==> config.mk <==
export PLATFORM = asap7
export DESIGN_NAME = pipeline_hazard_ctrl
export DESIGN_NICKNAME = d
export VERILOG_FILES = /design/src/rtl/pipeline_hazard_ctrl.sv
export SDC_FILE = /design/constraint.sdc
export NUM_CORES = 1
export LEC_CHECK = 0
export BUFFER_PORTS_ARGS = -buffer_cell BUFx4_ASAP7_75t_R
export CORE_ASPECT_RATIO = 1.2
export CORE_MARGIN = 1.2
export CORE_UTILIZATION = 55
export CORNER = BC
export DETAILED_ROUTE_END_ITERATION = 7
export GPL_ROUTABILITY_DRIVEN = 0
export PLACE_DENSITY = 0.82
export SKIP_CTS_REPAIR_TIMING = 1
export SLEW_MARGIN = 20
export SYNTH_ARGS = -nofsm -noshare
export SYNTH_HDL_FRONTEND = slang
export SYNTH_SLANG_ARGS = --single-unit
==> constraint.sdc <==
# times in ps, capacitances in fF
create_clock -name clk -period 290 [get_ports clk]
set_input_delay 14.5 -clock clk [delete_from_list [all_inputs] [get_ports clk]]
set_output_delay 14.5 -clock clk [all_outputs]
set_load 0.5 [all_outputs]
==> src/rtl/pipeline_hazard_ctrl.sv <==
// -----------------------------------------------------------------------------
// pipeline_hazard_ctrl
//
// Central hazard and stall sequencer for a 5-stage LEGv8 pipeline. It detects
// load-use hazards that forwarding cannot resolve and inserts one bubble for
// each. It flushes IF/ID and ID/EX on a taken branch. While data memory is not
// ready, it freezes the whole pipeline. It also keeps saturating statistics and
// a sticky memory-timeout flag.
//
// Ports
//   clk            pipeline clock. All state changes on the rising edge.
//   reset          asynchronous, active-low reset.
//   id_rn/id_rm    source registers of the instruction in ID.
//   id_uses_rn/rm  the ID instruction actually reads that source.
//   ex_mem_read    the EX instruction is a load (LDUR).
//   ex_rd          destination register of the EX instruction.
//   ex_br_taken    the branch in EX resolved taken this cycle.
//   mem_req        the MEM-stage instruction accesses data memory.
//   mem_ready      data memory completes the access this cycle.
//   pc_write       PC load enable.
//   if_id_write    IF/ID load enable.
//   pipe_hold      ID/EX and EX/MEM hold their contents.
//   id_ex_bubble   load NOP controls into ID/EX.
//   mem_wb_bubble  load NOP controls into MEM/WB.
//   if_id_flush    clear IF/ID.
//   id_ex_flush    clear ID/EX.
//   mem_err        sticky flag. Memory stayed busy for MEM_TIMEOUT cycles.
//   stall_cnt      saturating count of cycles with pc_write low.
//   flush_cnt      saturating count of branch flush cycles.
// -----------------------------------------------------------------------------
module pipeline_hazard_ctrl #(
    parameter int CNT_W       = 16,
    parameter int MEM_TIMEOUT = 64
) (
    input  logic             clk,
    input  logic             reset,
    input  logic [4:0]       id_rn,
    input  logic [4:0]       id_rm,
    input  logic             id_uses_rn,
    input  logic             id_uses_rm,
    input  logic             ex_mem_read,
    input  logic [4:0]       ex_rd,
    input  logic             ex_br_taken,
    input  logic             mem_req,
    input  logic             mem_ready,
    output logic             pc_write,
    output logic             if_id_write,
    output logic             pipe_hold,
    output logic             id_ex_bubble,
    output logic             mem_wb_bubble,
    output logic             if_id_flush,
    output logic             id_ex_flush,
    output logic             mem_err,
    output logic [CNT_W-1:0] stall_cnt,
    output logic [CNT_W-1:0] flush_cnt
);

    localparam int WAIT_W = $clog2(MEM_TIMEOUT + 1);
    localparam logic [WAIT_W-1:0] WAIT_MAX  = WAIT_W'(MEM_TIMEOUT);
    localparam logic [WAIT_W-1:0] WAIT_LAST = WAIT_W'(MEM_TIMEOUT - 1);

    typedef enum logic {
        ST_RUN      = 1'b0,
        ST_MEM_WAIT = 1'b1
    } state_e;

    state_e            state_q, state_d;
    logic [WAIT_W-1:0] wait_cnt_q, wait_cnt_d;
    logic              mem_err_q, mem_err_d;
    logic [CNT_W-1:0]  stall_cnt_q, stall_cnt_d;
    logic [CNT_W-1:0]  flush_cnt_q, flush_cnt_d;

    // Hazard conditions, evaluated every cycle in either state.
    logic mem_wait;
    logic load_use;
    logic br_flush;

    assign mem_wait = mem_req && !mem_ready;

    // X31 reads as zero (XZR), so a load targeting it never feeds a consumer.
    assign load_use = ex_mem_read && (ex_rd != 5'd31) &&
                      ((id_uses_rn && (id_rn == ex_rd)) ||
                       (id_uses_rm && (id_rm == ex_rd)));

    // A memory wait holds EX, so the branch is acted on once memory completes.
    assign br_flush = ex_br_taken && !mem_wait;

    // ---------------------------------------------------------------- state
    // NOTE: sequential state is written with non-blocking assignments only.
    // Therefore every flop samples the values from before the edge, whatever
    // order the statements appear in.
    always_ff @(posedge clk or negedge reset) begin
        if (!reset) begin
            state_q     <= ST_RUN;
            wait_cnt_q  <= '0;
            mem_err_q   <= 1'b0;
            stall_cnt_q <= '0;
            flush_cnt_q <= '0;
        end else begin
            state_q     <= state_d;
            wait_cnt_q  <= wait_cnt_d;
            mem_err_q   <= mem_err_d;
            stall_cnt_q <= stall_cnt_d;
            flush_cnt_q <= flush_cnt_d;
        end
    end

    // ----------------------------------------------------------- next state
    always_comb begin
        // NOTE: default first, so that every path assigns the signal and no
        // latch is inferred.
        state_d = state_q;
        unique case (state_q)
            ST_RUN:      if (mem_wait)  state_d = ST_MEM_WAIT;
            ST_MEM_WAIT: if (!mem_wait) state_d = ST_RUN;
            default:     state_d = ST_RUN;
        endcase
    end

    // ------------------------------------------------------------- outputs
    // The control outputs are identical in both states. Only the live wait
    // condition matters, so reset and RUN produce the same defaults.
    always_comb begin
        pc_write      = 1'b1;
        if_id_write   = 1'b1;
        pipe_hold     = 1'b0;
        id_ex_bubble  = 1'b0;
        mem_wb_bubble = 1'b0;
        if_id_flush   = 1'b0;
        id_ex_flush   = 1'b0;
        if (mem_wait) begin
            pc_write      = 1'b0;
            if_id_write   = 1'b0;
            pipe_hold     = 1'b1;
            mem_wb_bubble = 1'b1;
        end else if (br_flush) begin
            // The PC keeps loading so that it takes the branch target. Any
            // load-use hazard is moot because the ID instruction is squashed.
            if_id_flush = 1'b1;
            id_ex_flush = 1'b1;
        end else if (load_use) begin
            pc_write     = 1'b0;
            if_id_write  = 1'b0;
            id_ex_bubble = 1'b1;
        end
    end

    // --------------------------------------------- wait counter and stats
    always_comb begin
        wait_cnt_d  = '0;
        mem_err_d   = mem_err_q;
        stall_cnt_d = stall_cnt_q;
        flush_cnt_d = flush_cnt_q;

        // Each edge taken with memory still busy counts as one wait cycle.
        // The flag sets on the edge where the count reaches MEM_TIMEOUT.
        if (state_d == ST_MEM_WAIT) begin
            wait_cnt_d = (wait_cnt_q == WAIT_MAX) ? wait_cnt_q : wait_cnt_q + 1'b1;
            if (wait_cnt_q >= WAIT_LAST) mem_err_d = 1'b1;
        end

        if (!pc_write && (stall_cnt_q != '1)) stall_cnt_d = stall_cnt_q + 1'b1;
        if (br_flush && (flush_cnt_q != '1))  flush_cnt_d = flush_cnt_q + 1'b1;
    end

    assign mem_err   = mem_err_q;
    assign stall_cnt = stall_cnt_q;
    assign flush_cnt = flush_cnt_q;

endmodule
==> results.sh, run 1 <==
export IMPL_synth_avg_cell_area_um2=0.147
export IMPL_placed_cells=392
export IMPL_routed_via_density=5.93
export IMPL_crit_family="simple AND/OR/NAND/NOR gates"
export IMPL_core_area_um2=59.7
export IMPL_clk_pin_slew_worst_paths_ps=29
export IMPL_fin_hold_ws_ps=3.64
export IMPL_clk_latency_ps=40
export IMPL_synth_distinct_cells=31
export IMPL_area_growth_syn_to_layout_pct=31.9
export IMPL_slew_violations=0
export IMPL_dieWidth_um=9.58
export IMPL_fin_nets=365
export IMPL_ys_seq_area_frac=0.446
export IMPL_dp_hpwl_um=506
export IMPL_end_kind="flop"
export IMPL_max_cap_violations=0
export IMPL_ir_drop_mv=2.88
export IMPL_slowest_stage="DFFASRHQNx1"
export IMPL_worst_pin_slew_ps=130
export IMPL_die_h_um=11.0
export IMPL_numClockSinks=40
export IMPL_syn_inst=232
export IMPL_gr_total_overflow=0
export IMPL_crit_arrival_ps=295
export IMPL_outcome="completed"
export IMPL_clockBufferDepth=2
export IMPL_post_drt_wl_per_cell_um=1.55
export IMPL_fin_crit_ps=267
export IMPL_initial_core_util=0.570
export IMPL_crit_chain="OR5x1, OR4x1, OR2x2, OR4x1, OA211x2, XNOR2x2"
export IMPL_ys_seq_elements=40
export IMPL_path_class="flop to flop"
export IMPL_grt_max_degree=41
export IMPL_power_density_mw_per_mm2=10700
export IMPL_yosysWarnings=1
export IMPL_period_share=0.921
export IMPL_fin_util=0.752
export IMPL_drive_above_1_share=0.394
export IMPL_antenna_left=0
export IMPL_drt_initial_drc_count=39
export IMPL_timing_final_hold_violations=0
export IMPL_vias=2402
export IMPL_placed_area_um2=43.6
export IMPL_slew_headroom=0.593
export IMPL_dr_pass1_iters=2
export IMPL_finalSetupTns_ps=0
export IMPL_ys_flop_type="DFFASRHQNx1"
export IMPL_num_rows=31
export IMPL_finClkSkew_ps=3.70
export IMPL_cts_root_buf="BUFx2"
export IMPL_p_leak_nw=29.8
export IMPL_layout_setup_ws_ps=23.0
export IMPL_diodes=0
export IMPL_syn_area_um2=34.0
export IMPL_setup_violations=0
export IMPL_cp_required_ps=318
export IMPL_grt_pass1_vias=2364
export IMPL_htree_levels=2
export IMPL_layout_commonest_cell="BUFx4"
export IMPL_crit_start="stall_cnt[2]"
export IMPL_cp_start_kind="flop"
export IMPL_drcViolationCount=0
export IMPL_r2r_start="stall_cnt[2]"
export IMPL_wirelength_um=629
export IMPL_final_cell_mix="BUFx4 (62), INVx1 (46), DFFASRHQNx1 (40), TIEHIx1 (40), XNOR2x2 (13)"
export IMPL_cts_tree="done"
export IMPL_grt_pass1_wl_um=1050
export IMPL_numCtsBuffers=5
export IMPL_grt_total_usage=0.0760
export IMPL_fill_cells=314
export IMPL_hold_start="mem_ready"
export IMPL_min_path_type="primary input to flop"
export IMPL_pre_cts_ws_ps=28.6
export IMPL_power_uw=481
export IMPL_fmax_mhz=3750
export IMPL_fin_area_um2=44.9
export IMPL_rsz0062_at_grt="no"
export IMPL_async_flop_share=1.00
export IMPL_fp_dieArea_um2=106
export IMPL_path_buf_inv=0
export IMPL_slowest_delay_ps=56
export IMPL_stdcell_count=405
export IMPL_io_pins=63
export IMPL_crit_top_cell="OR4x1"
export IMPL_path_max_fanout=11
export IMPL_portBuffers=62
-- Yosys cell counts, types with 2 or more instances --
master	n	share of area
AND2x2	12	0.031
AND3x1	5	0.013
AND4x1	2	0.0060
AO211x2	2	0.014
AO21x1	7	0.018
AOI21x1	2	0.0069
AOI22x1	6	0.026
BUFx2	6	0.013
BUFx6f	2	0.0086
DFFASRHQNx1	40	0.45
INVx1	46	0.059
NAND2x1	7	0.018
NOR2x1	7	0.018
OA211x2	11	0.038
OAI21x1	10	0.034
OR2x2	7	0.018
OR3x1	12	0.031
OR4x1	6	0.018
OR5x1	6	0.021
XNOR2x1	8	0.041
XNOR2x2	13	0.061
XOR2x2	6	0.028
-- where the power goes --
part | switching (mW) | internal [mW]
logic | 0.0490 | 0.0804
clock network | 0.0726 | 0.0732
registers | 0.0195 | 0.186
-- flip-flops by register name (all words and copies together) (netlist names) --
register    cells
mem_err         1
wait_cnt_q      7
stall_cnt      16
flush_cnt      16
-- area by class of cell --
cell class	count	area (µm²)	area share
Tap cell	62	1.81	0.0403
Sequential cell	40	15.2	0.338
Clock inverter	1	0.102	0.00227
Clock buffer	7	0.831	0.0185
Inverter	46	2.01	0.0448
Multi-Input combinational cell	137	16.1	0.358
Tie cell	40	1.75	0.0390
Timing Repair Buffer	72	7.13	0.159
-- tightest hold or removal path, stage by stage --
cell,delay (ps)
BUFx4,14
INVx1,6
AND3x1,11
BUFx2,12
-- logic make-up (layout without fill, tap and decap cells) --
group                  Yosys count  after routing  share of synthesized area
AO/OA/AOI/OAI                   42             42                      0.154
XOR/XNOR                        27             27                      0.131
flip-flops                      40             40                      0.446
other                            1             40                    0.00129
buffers and inverters           54            126                     0.0805
AND/OR/NAND/NOR                 68             68                      0.188
-- metal layers --
layer	global-route usage	wire length, µm	share of wire
M2	0.150	208	0.33
M4	0.0248	60	0.095
M6	0	0	0
M5	0.0429	50	0.079
M7	0	0	0
M3	0.155	309	0.49
-- worst paths after layout --
check                           endpoint  slack [ps]  cells after the start
min                        wait_cnt_q[1]           4                      4
max                         stall_cnt[8]          23                      6
min reg2reg                      mem_err          38                      1
max reg2reg                 stall_cnt[8]          23                      6
min in group asynchronous  wait_cnt_q[4]          21                      3
max in group asynchronous  flush_cnt[11]         240                      3
(Power assumes the default switching activity.)
==> inputs of run 2 (changes only) <==
Settings changed: ABC_AREA set to 1, CORE_UTILIZATION 55 to 57, PLACE_DENSITY 0.82 to 0.83.
==> results.sh, run 2 <==
export IMPL_async_flop_share=1.00
export IMPL_synth_top_area_share=0.355
export IMPL_drcViolationCount=0
export IMPL_synth_distinct_cells=33
export IMPL_dieWidth_um=10.3
export IMPL_numCtsBuffers=5
export IMPL_synthTopCellsByCount="INVx1 (46), DFFASRHQNx1 (40), NAND2x1 (40), OAI21x1 (35), XOR2x2 (26)"
export IMPL_slowest_delay_ps=61
export IMPL_core_area_um2=71.9
export IMPL_power_density_mw_per_mm2=11200
export IMPL_path_buf_inv=1
export IMPL_clockBufferDepth=2
export IMPL_io_pins=63
export IMPL_synth_most_common_cell="INVx1"
export IMPL_numClockSinks=40
export IMPL_num_rows=34
export IMPL_synth_avg_cell_area_um2=0.139
export IMPL_slew_violations=0
export IMPL_crit_chain="NOR2x2, INVx4, NOR3x2, NAND3x2, NOR2x2, NAND2x2, NAND2x2, OAI21x1"
export IMPL_p_clk_frac=0.164
export IMPL_internal_power_uw=359
export IMPL_layout_setup_ws_ps=63.4
export IMPL_p_leak_nw=29.1
export IMPL_fin_nets=437
export IMPL_stdcell_count=482
export IMPL_dr_pass1_iters=4
export IMPL_drive_above_1_share=0.343
export IMPL_layout_commonest_cell="BUFx4"
export IMPL_ys_seq_elements=40
export IMPL_setup_violations=0
export IMPL_crit_family="simple AND/OR/NAND/NOR gates"
export IMPL_cp_start_kind="flop"
export IMPL_drt_initial_drc_count=39
export IMPL_placed_cells=471
export IMPL_fmax_mhz=4410
export IMPL_power_uw=594
export IMPL_routed_wl_m4_um=76
export IMPL_initial_core_util=0.594
export IMPL_placed_area_um2=52.0
export IMPL_final_cell_mix="BUFx4 (62), INVx1 (46), NAND2x1 (40), DFFASRHQNx1 (40), TIEHIx1 (40)"
export IMPL_dp_hpwl_um=581
export IMPL_grt_max_degree=41
export IMPL_clk_latency_ps=40
export IMPL_period_share=0.781
export IMPL_cts_root_buf="BUFx2"
export IMPL_wl_m3_um=365
export IMPL_outcome="completed"
export IMPL_routed_via_density=5.95
export IMPL_fin_crit_ps=227
export IMPL_finClkSkew_ps=3.38
export IMPL_wl_m2_um=253
export IMPL_yosys_area_top_type="DFFASRHQNx1"
export IMPL_wirelength_um=725
export IMPL_finalSetupTns_ps=0
export IMPL_grt_total_usage=0.0769
export IMPL_fp_dieArea_um2=122
export IMPL_rsz0062_at_grt="no"
export IMPL_fill_cells=396
export IMPL_portBuffers=62
export IMPL_cts_tree="done"
export IMPL_cp_required_ps=316
export IMPL_post_drt_wl_per_cell_um=1.50
export IMPL_fin_util=0.734
export IMPL_p_seq_frac=0.379
export IMPL_clk_pin_slew_worst_paths_ps=28
export IMPL_path_max_fanout=13
export IMPL_grt_pass1_wl_um=1240
export IMPL_vias=2869
export IMPL_crit_arrival_ps=253
export IMPL_antenna_left=0
export IMPL_fin_hold_ws_ps=9.82
export IMPL_pre_cts_ws_ps=68.8
export IMPL_crit_start="stall_cnt[0]"
export IMPL_end_kind="flop"
export IMPL_slowest_stage="DFFASRHQNx1"
export IMPL_gr_total_overflow=0
export IMPL_path_class="flop to flop"
export IMPL_ys_seq_area_frac=0.355
export IMPL_p_sw_uw=235
export IMPL_area_growth_syn_to_layout_pct=23.6
export IMPL_slew_headroom=0.589
export IMPL_worst_pin_slew_ps=132
export IMPL_min_path_type="primary input to asynchronous set/reset pin"
export IMPL_grt_pass1_vias=2814
export IMPL_ir_drop_mv=2.22
export IMPL_diodes=0
export IMPL_syn_inst=308
export IMPL_synth_area_top_cells="DFFASRHQNx1 (36%), XOR2x2 (9.8%), OAI21x1 (9.6%), NAND2x1 (8.2%), NOR2x1 (5.1%)"
export IMPL_timing_final_hold_violations=0
export IMPL_p_sw_frac=0.395
export IMPL_r2r_start="stall_cnt[0]"
export IMPL_syn_area_um2=42.7
export IMPL_fin_area_um2=52.8
export IMPL_ys_flop_type="DFFASRHQNx1"
export IMPL_htree_levels=2
export IMPL_max_cap_violations=0
export IMPL_yosysWarnings=1
export IMPL_power_frac_comb=0.456
export IMPL_die_h_um=11.9
## run 2: final cells by class
type,instances,area [µm²],area share
Multi-Input combinational cell,206,24.1,0.457
Sequential cell,40,15.2,0.287
Timing Repair Buffer,67,6.71,0.127
Inverter,54,2.54,0.0481
Tap cell,68,1.98,0.0376
Tie cell,40,1.75,0.0331
Clock buffer,5,0.365,0.00691
Clock inverter,2,0.146,0.00276
## run 2: worst register-to-register path: stages (launching register included)
cell and delay, ps:
DFFASRHQNx1 61, NOR2x2 24, INVx4 10, NOR3x2 18
NAND3x2 24, NOR2x2 17, NAND2x2 14, NAND2x2 26
OAI21x1 20
## run 2: worst paths after layout
check / to / slack (ps) / cells past startpoint
max: stall_cnt[3] / 63 / 8
min: stall_cnt[15] / 10 / 4
max reg2reg: stall_cnt[3] / 63 / 8
min reg2reg: flush_cnt[14] / 38 / 1
max in group asynchronous: flush_cnt[3] / 222 / 5
min in group clk: wait_cnt_q[1] / 11 / 3
## run 2: cells by family after synthesis
group / after synthesis / synth area share
buffers and inverters: 61 / 0.0789
AND/OR/NAND/NOR: 109 / 0.276
flip-flops: 40 / 0.355
other: 1 / 0.00102
XOR/XNOR: 33 / 0.124
AO/OA/AOI/OAI: 64 / 0.165
## run 2: routing by layer
layer  track usage  up-vias  part of all wire
M7               0        -                 0
M6               0        0                 0
M5          0.0256        0             0.041
M4          0.0322       33              0.10
M3           0.161      151              0.50
M2           0.156     1564              0.35
M1               -     1121                 -
## run 2: power by group through the flow
stage	clock network [mW]	registers, mW	logic, mW
floorplan	0	0.227	0.188
global placement	0	0.229	0.270
detailed placement	0	0.230	0.271
CTS	0.0990	0.226	0.272
global route	0.104	0.227	0.286
finish	0.0976	0.225	0.271
==> inputs of run 3 (changes only) <==
Clock period 290 ps to 230 ps, I/O delays scaled along.
==> results.sh, run 3 (same netlist as run 2, synthesis figures left out) <==
export IMPL_fin_nets=440
export IMPL_final_cell_mix="BUFx4 (62), INVx1 (46), NAND2x1 (40), DFFASRHQNx1 (40), TIEHIx1 (40)"
export IMPL_routed_wl_m4_um=87
export IMPL_path_class="flop to flop"
export IMPL_fin_hold_ws_ps=6.53
export IMPL_rr_endpoint="stall_cnt[12]"
export IMPL_vias=2831
export IMPL_ir_drop_mv=3.49
export IMPL_drcViolationCount=0
export IMPL_finalSetupTns_ps=0
export IMPL_r2r_setup_slack_ps=10
export IMPL_cts_tree="done"
export IMPL_dieWidth_um=10.3
export IMPL_core_area_um2=71.9
export IMPL_numCtsBuffers=5
export IMPL_grt_max_degree=41
export IMPL_fin_util=0.740
export IMPL_outcome="completed"
export IMPL_drt_initial_drc_count=37
export IMPL_fin_area_um2=53.2
export IMPL_endpoint="stall_cnt[12]"
export IMPL_grt_pass1_vias=2830
export IMPL_cts_root_buf="BUFx2"
export IMPL_worst_pin_slew_ps=98.6
export IMPL_reg2regPathDepth=8
export IMPL_p_clk_frac=0.190
export IMPL_num_rows=34
export IMPL_p_sw_uw=292
export IMPL_rsz0062_at_grt="no"
export IMPL_post_drt_wl_per_cell_um=1.53
export IMPL_numClockSinks=40
export IMPL_placed_area_um2=52.2
export IMPL_min_path_type="primary input to asynchronous set/reset pin"
export IMPL_slowest_stage="DFFASRHQNx1"
export IMPL_dp_hpwl_um=592
export IMPL_die_h_um=11.9
export IMPL_clk_latency_ps=40
export IMPL_slew_violations=0
export IMPL_crit_chain="NOR2x2, NAND2x2, NOR3x2, NAND3x2, NOR2x2, NAND2x2, NAND2x2, OAI21x1"
export IMPL_power_frac_comb=0.447
export IMPL_clockBufferDepth=2
export IMPL_clk_pin_slew_worst_paths_ps=25
export IMPL_htree_levels=2
export IMPL_cp_start_kind="flop"
export IMPL_slew_headroom=0.692
export IMPL_wl_m3_um=372
export IMPL_p_seq_frac=0.364
export IMPL_area_growth_syn_to_layout_pct=24.6
export IMPL_routed_via_density=5.84
export IMPL_fin_crit_ps=220
export IMPL_internal_power_uw=485
export IMPL_crit_start="stall_cnt[2]"
export IMPL_pre_cts_ws_ps=14.1
export IMPL_dr_pass1_iters=4
export IMPL_initial_core_util=0.594
export IMPL_drive_above_1_share=0.348
export IMPL_end_kind="flop"
export IMPL_portBuffers=62
export IMPL_antenna_left=0
export IMPL_cp_required_ps=254
export IMPL_io_pins=63
export IMPL_fmax_mhz=4540
export IMPL_r2r_start="stall_cnt[2]"
export IMPL_wirelength_um=740
export IMPL_p_leak_nw=29.6
export IMPL_finClkSkew_ps=4.28
export IMPL_path_max_fanout=13
export IMPL_period_share=0.957
export IMPL_gr_total_overflow=0
export IMPL_p_sw_frac=0.376
export IMPL_grt_pass1_wl_um=1260
export IMPL_crit_top_cell="NAND2x2"
export IMPL_wl_m2_um=251
export IMPL_setup_violations=0
export IMPL_grt_total_usage=0.0776
export IMPL_layout_commonest_cell="BUFx4"
export IMPL_max_cap_violations=0
export IMPL_timing_final_hold_violations=0
export IMPL_power_density_mw_per_mm2=14600
export IMPL_crit_arrival_ps=245
export IMPL_fp_dieArea_um2=122
export IMPL_diodes=0
export IMPL_layout_setup_ws_ps=9.82
export IMPL_slowest_delay_ps=55
[run 3: changes by cell type in the layout (fill, tap and decap cells not counted), sizes merged]
cell,previous run,this run
INV,56,54
BUF,72,77
[run 3: worst max-delay path: cells and delay by family, from the launching register on]
family / cells / cell delay, ps
AOI/OAI and AO/OA: 1 / 17
and+or+nand+nor: 7 / 129
DFF: 1 / 55
[run 3: area by class of cell]
cell class / instances / area [µm²]
well taps: 68 / 1.98
repair buffers: 70 / 6.97
flip-flops and latches: 40 / 15.2
multi-input cells: 206 / 24.1
clock buffers: 7 / 0.671
inverters: 54 / 2.54
tie cells: 40 / 1.75
fillers: 406 / 18.7
[run 3: per-layer routing]
layer  share of wire  global-route usage
M2              0.34               0.156
M3              0.50               0.164
M4              0.12              0.0348
M5             0.039              0.0225
M6                 0                   0
M7                 0                   0
[run 3: how the worst min path moves through the flow]
| stage | start | endpoint | slack (ps) |
|---|---|---|---|
| after floorplan | reset | flush_cnt[0] | -5 |
| after global placement | reset | stall_cnt[5] | 27 |
| after detailed placement | reset | stall_cnt[5] | 27 |
| after CTS | reset | stall_cnt[5] | -18 |
| after global routing | reset | flush_cnt[1] | 6 |
| final | reset | flush_cnt[1] | 7 |
[run 3: through the flow]
| stage | cells | power, mW |
|---|---|---|
| 3_3_place_gp | 474 | 0.632 |
| 6_report | 485 | 0.776 |
| 4_1_cts | 481 | 0.780 |
| 3_5_place_dp | 474 | 0.636 |
| 5_1_grt | 485 | 0.808 |
| 2_1_floorplan | 347 | 0.523 |
[run 3: power groups by stage]
stage,combinational [mW],clock (mW),sequential (mW)
2_1_floorplan,0.236,0,0.287
3_3_place_gp,0.345,0,0.288
3_5_place_dp,0.347,0,0.289
4_1_cts,0.348,0.150,0.282
5_1_grt,0.366,0.156,0.285
6_report,0.347,0.147,0.282
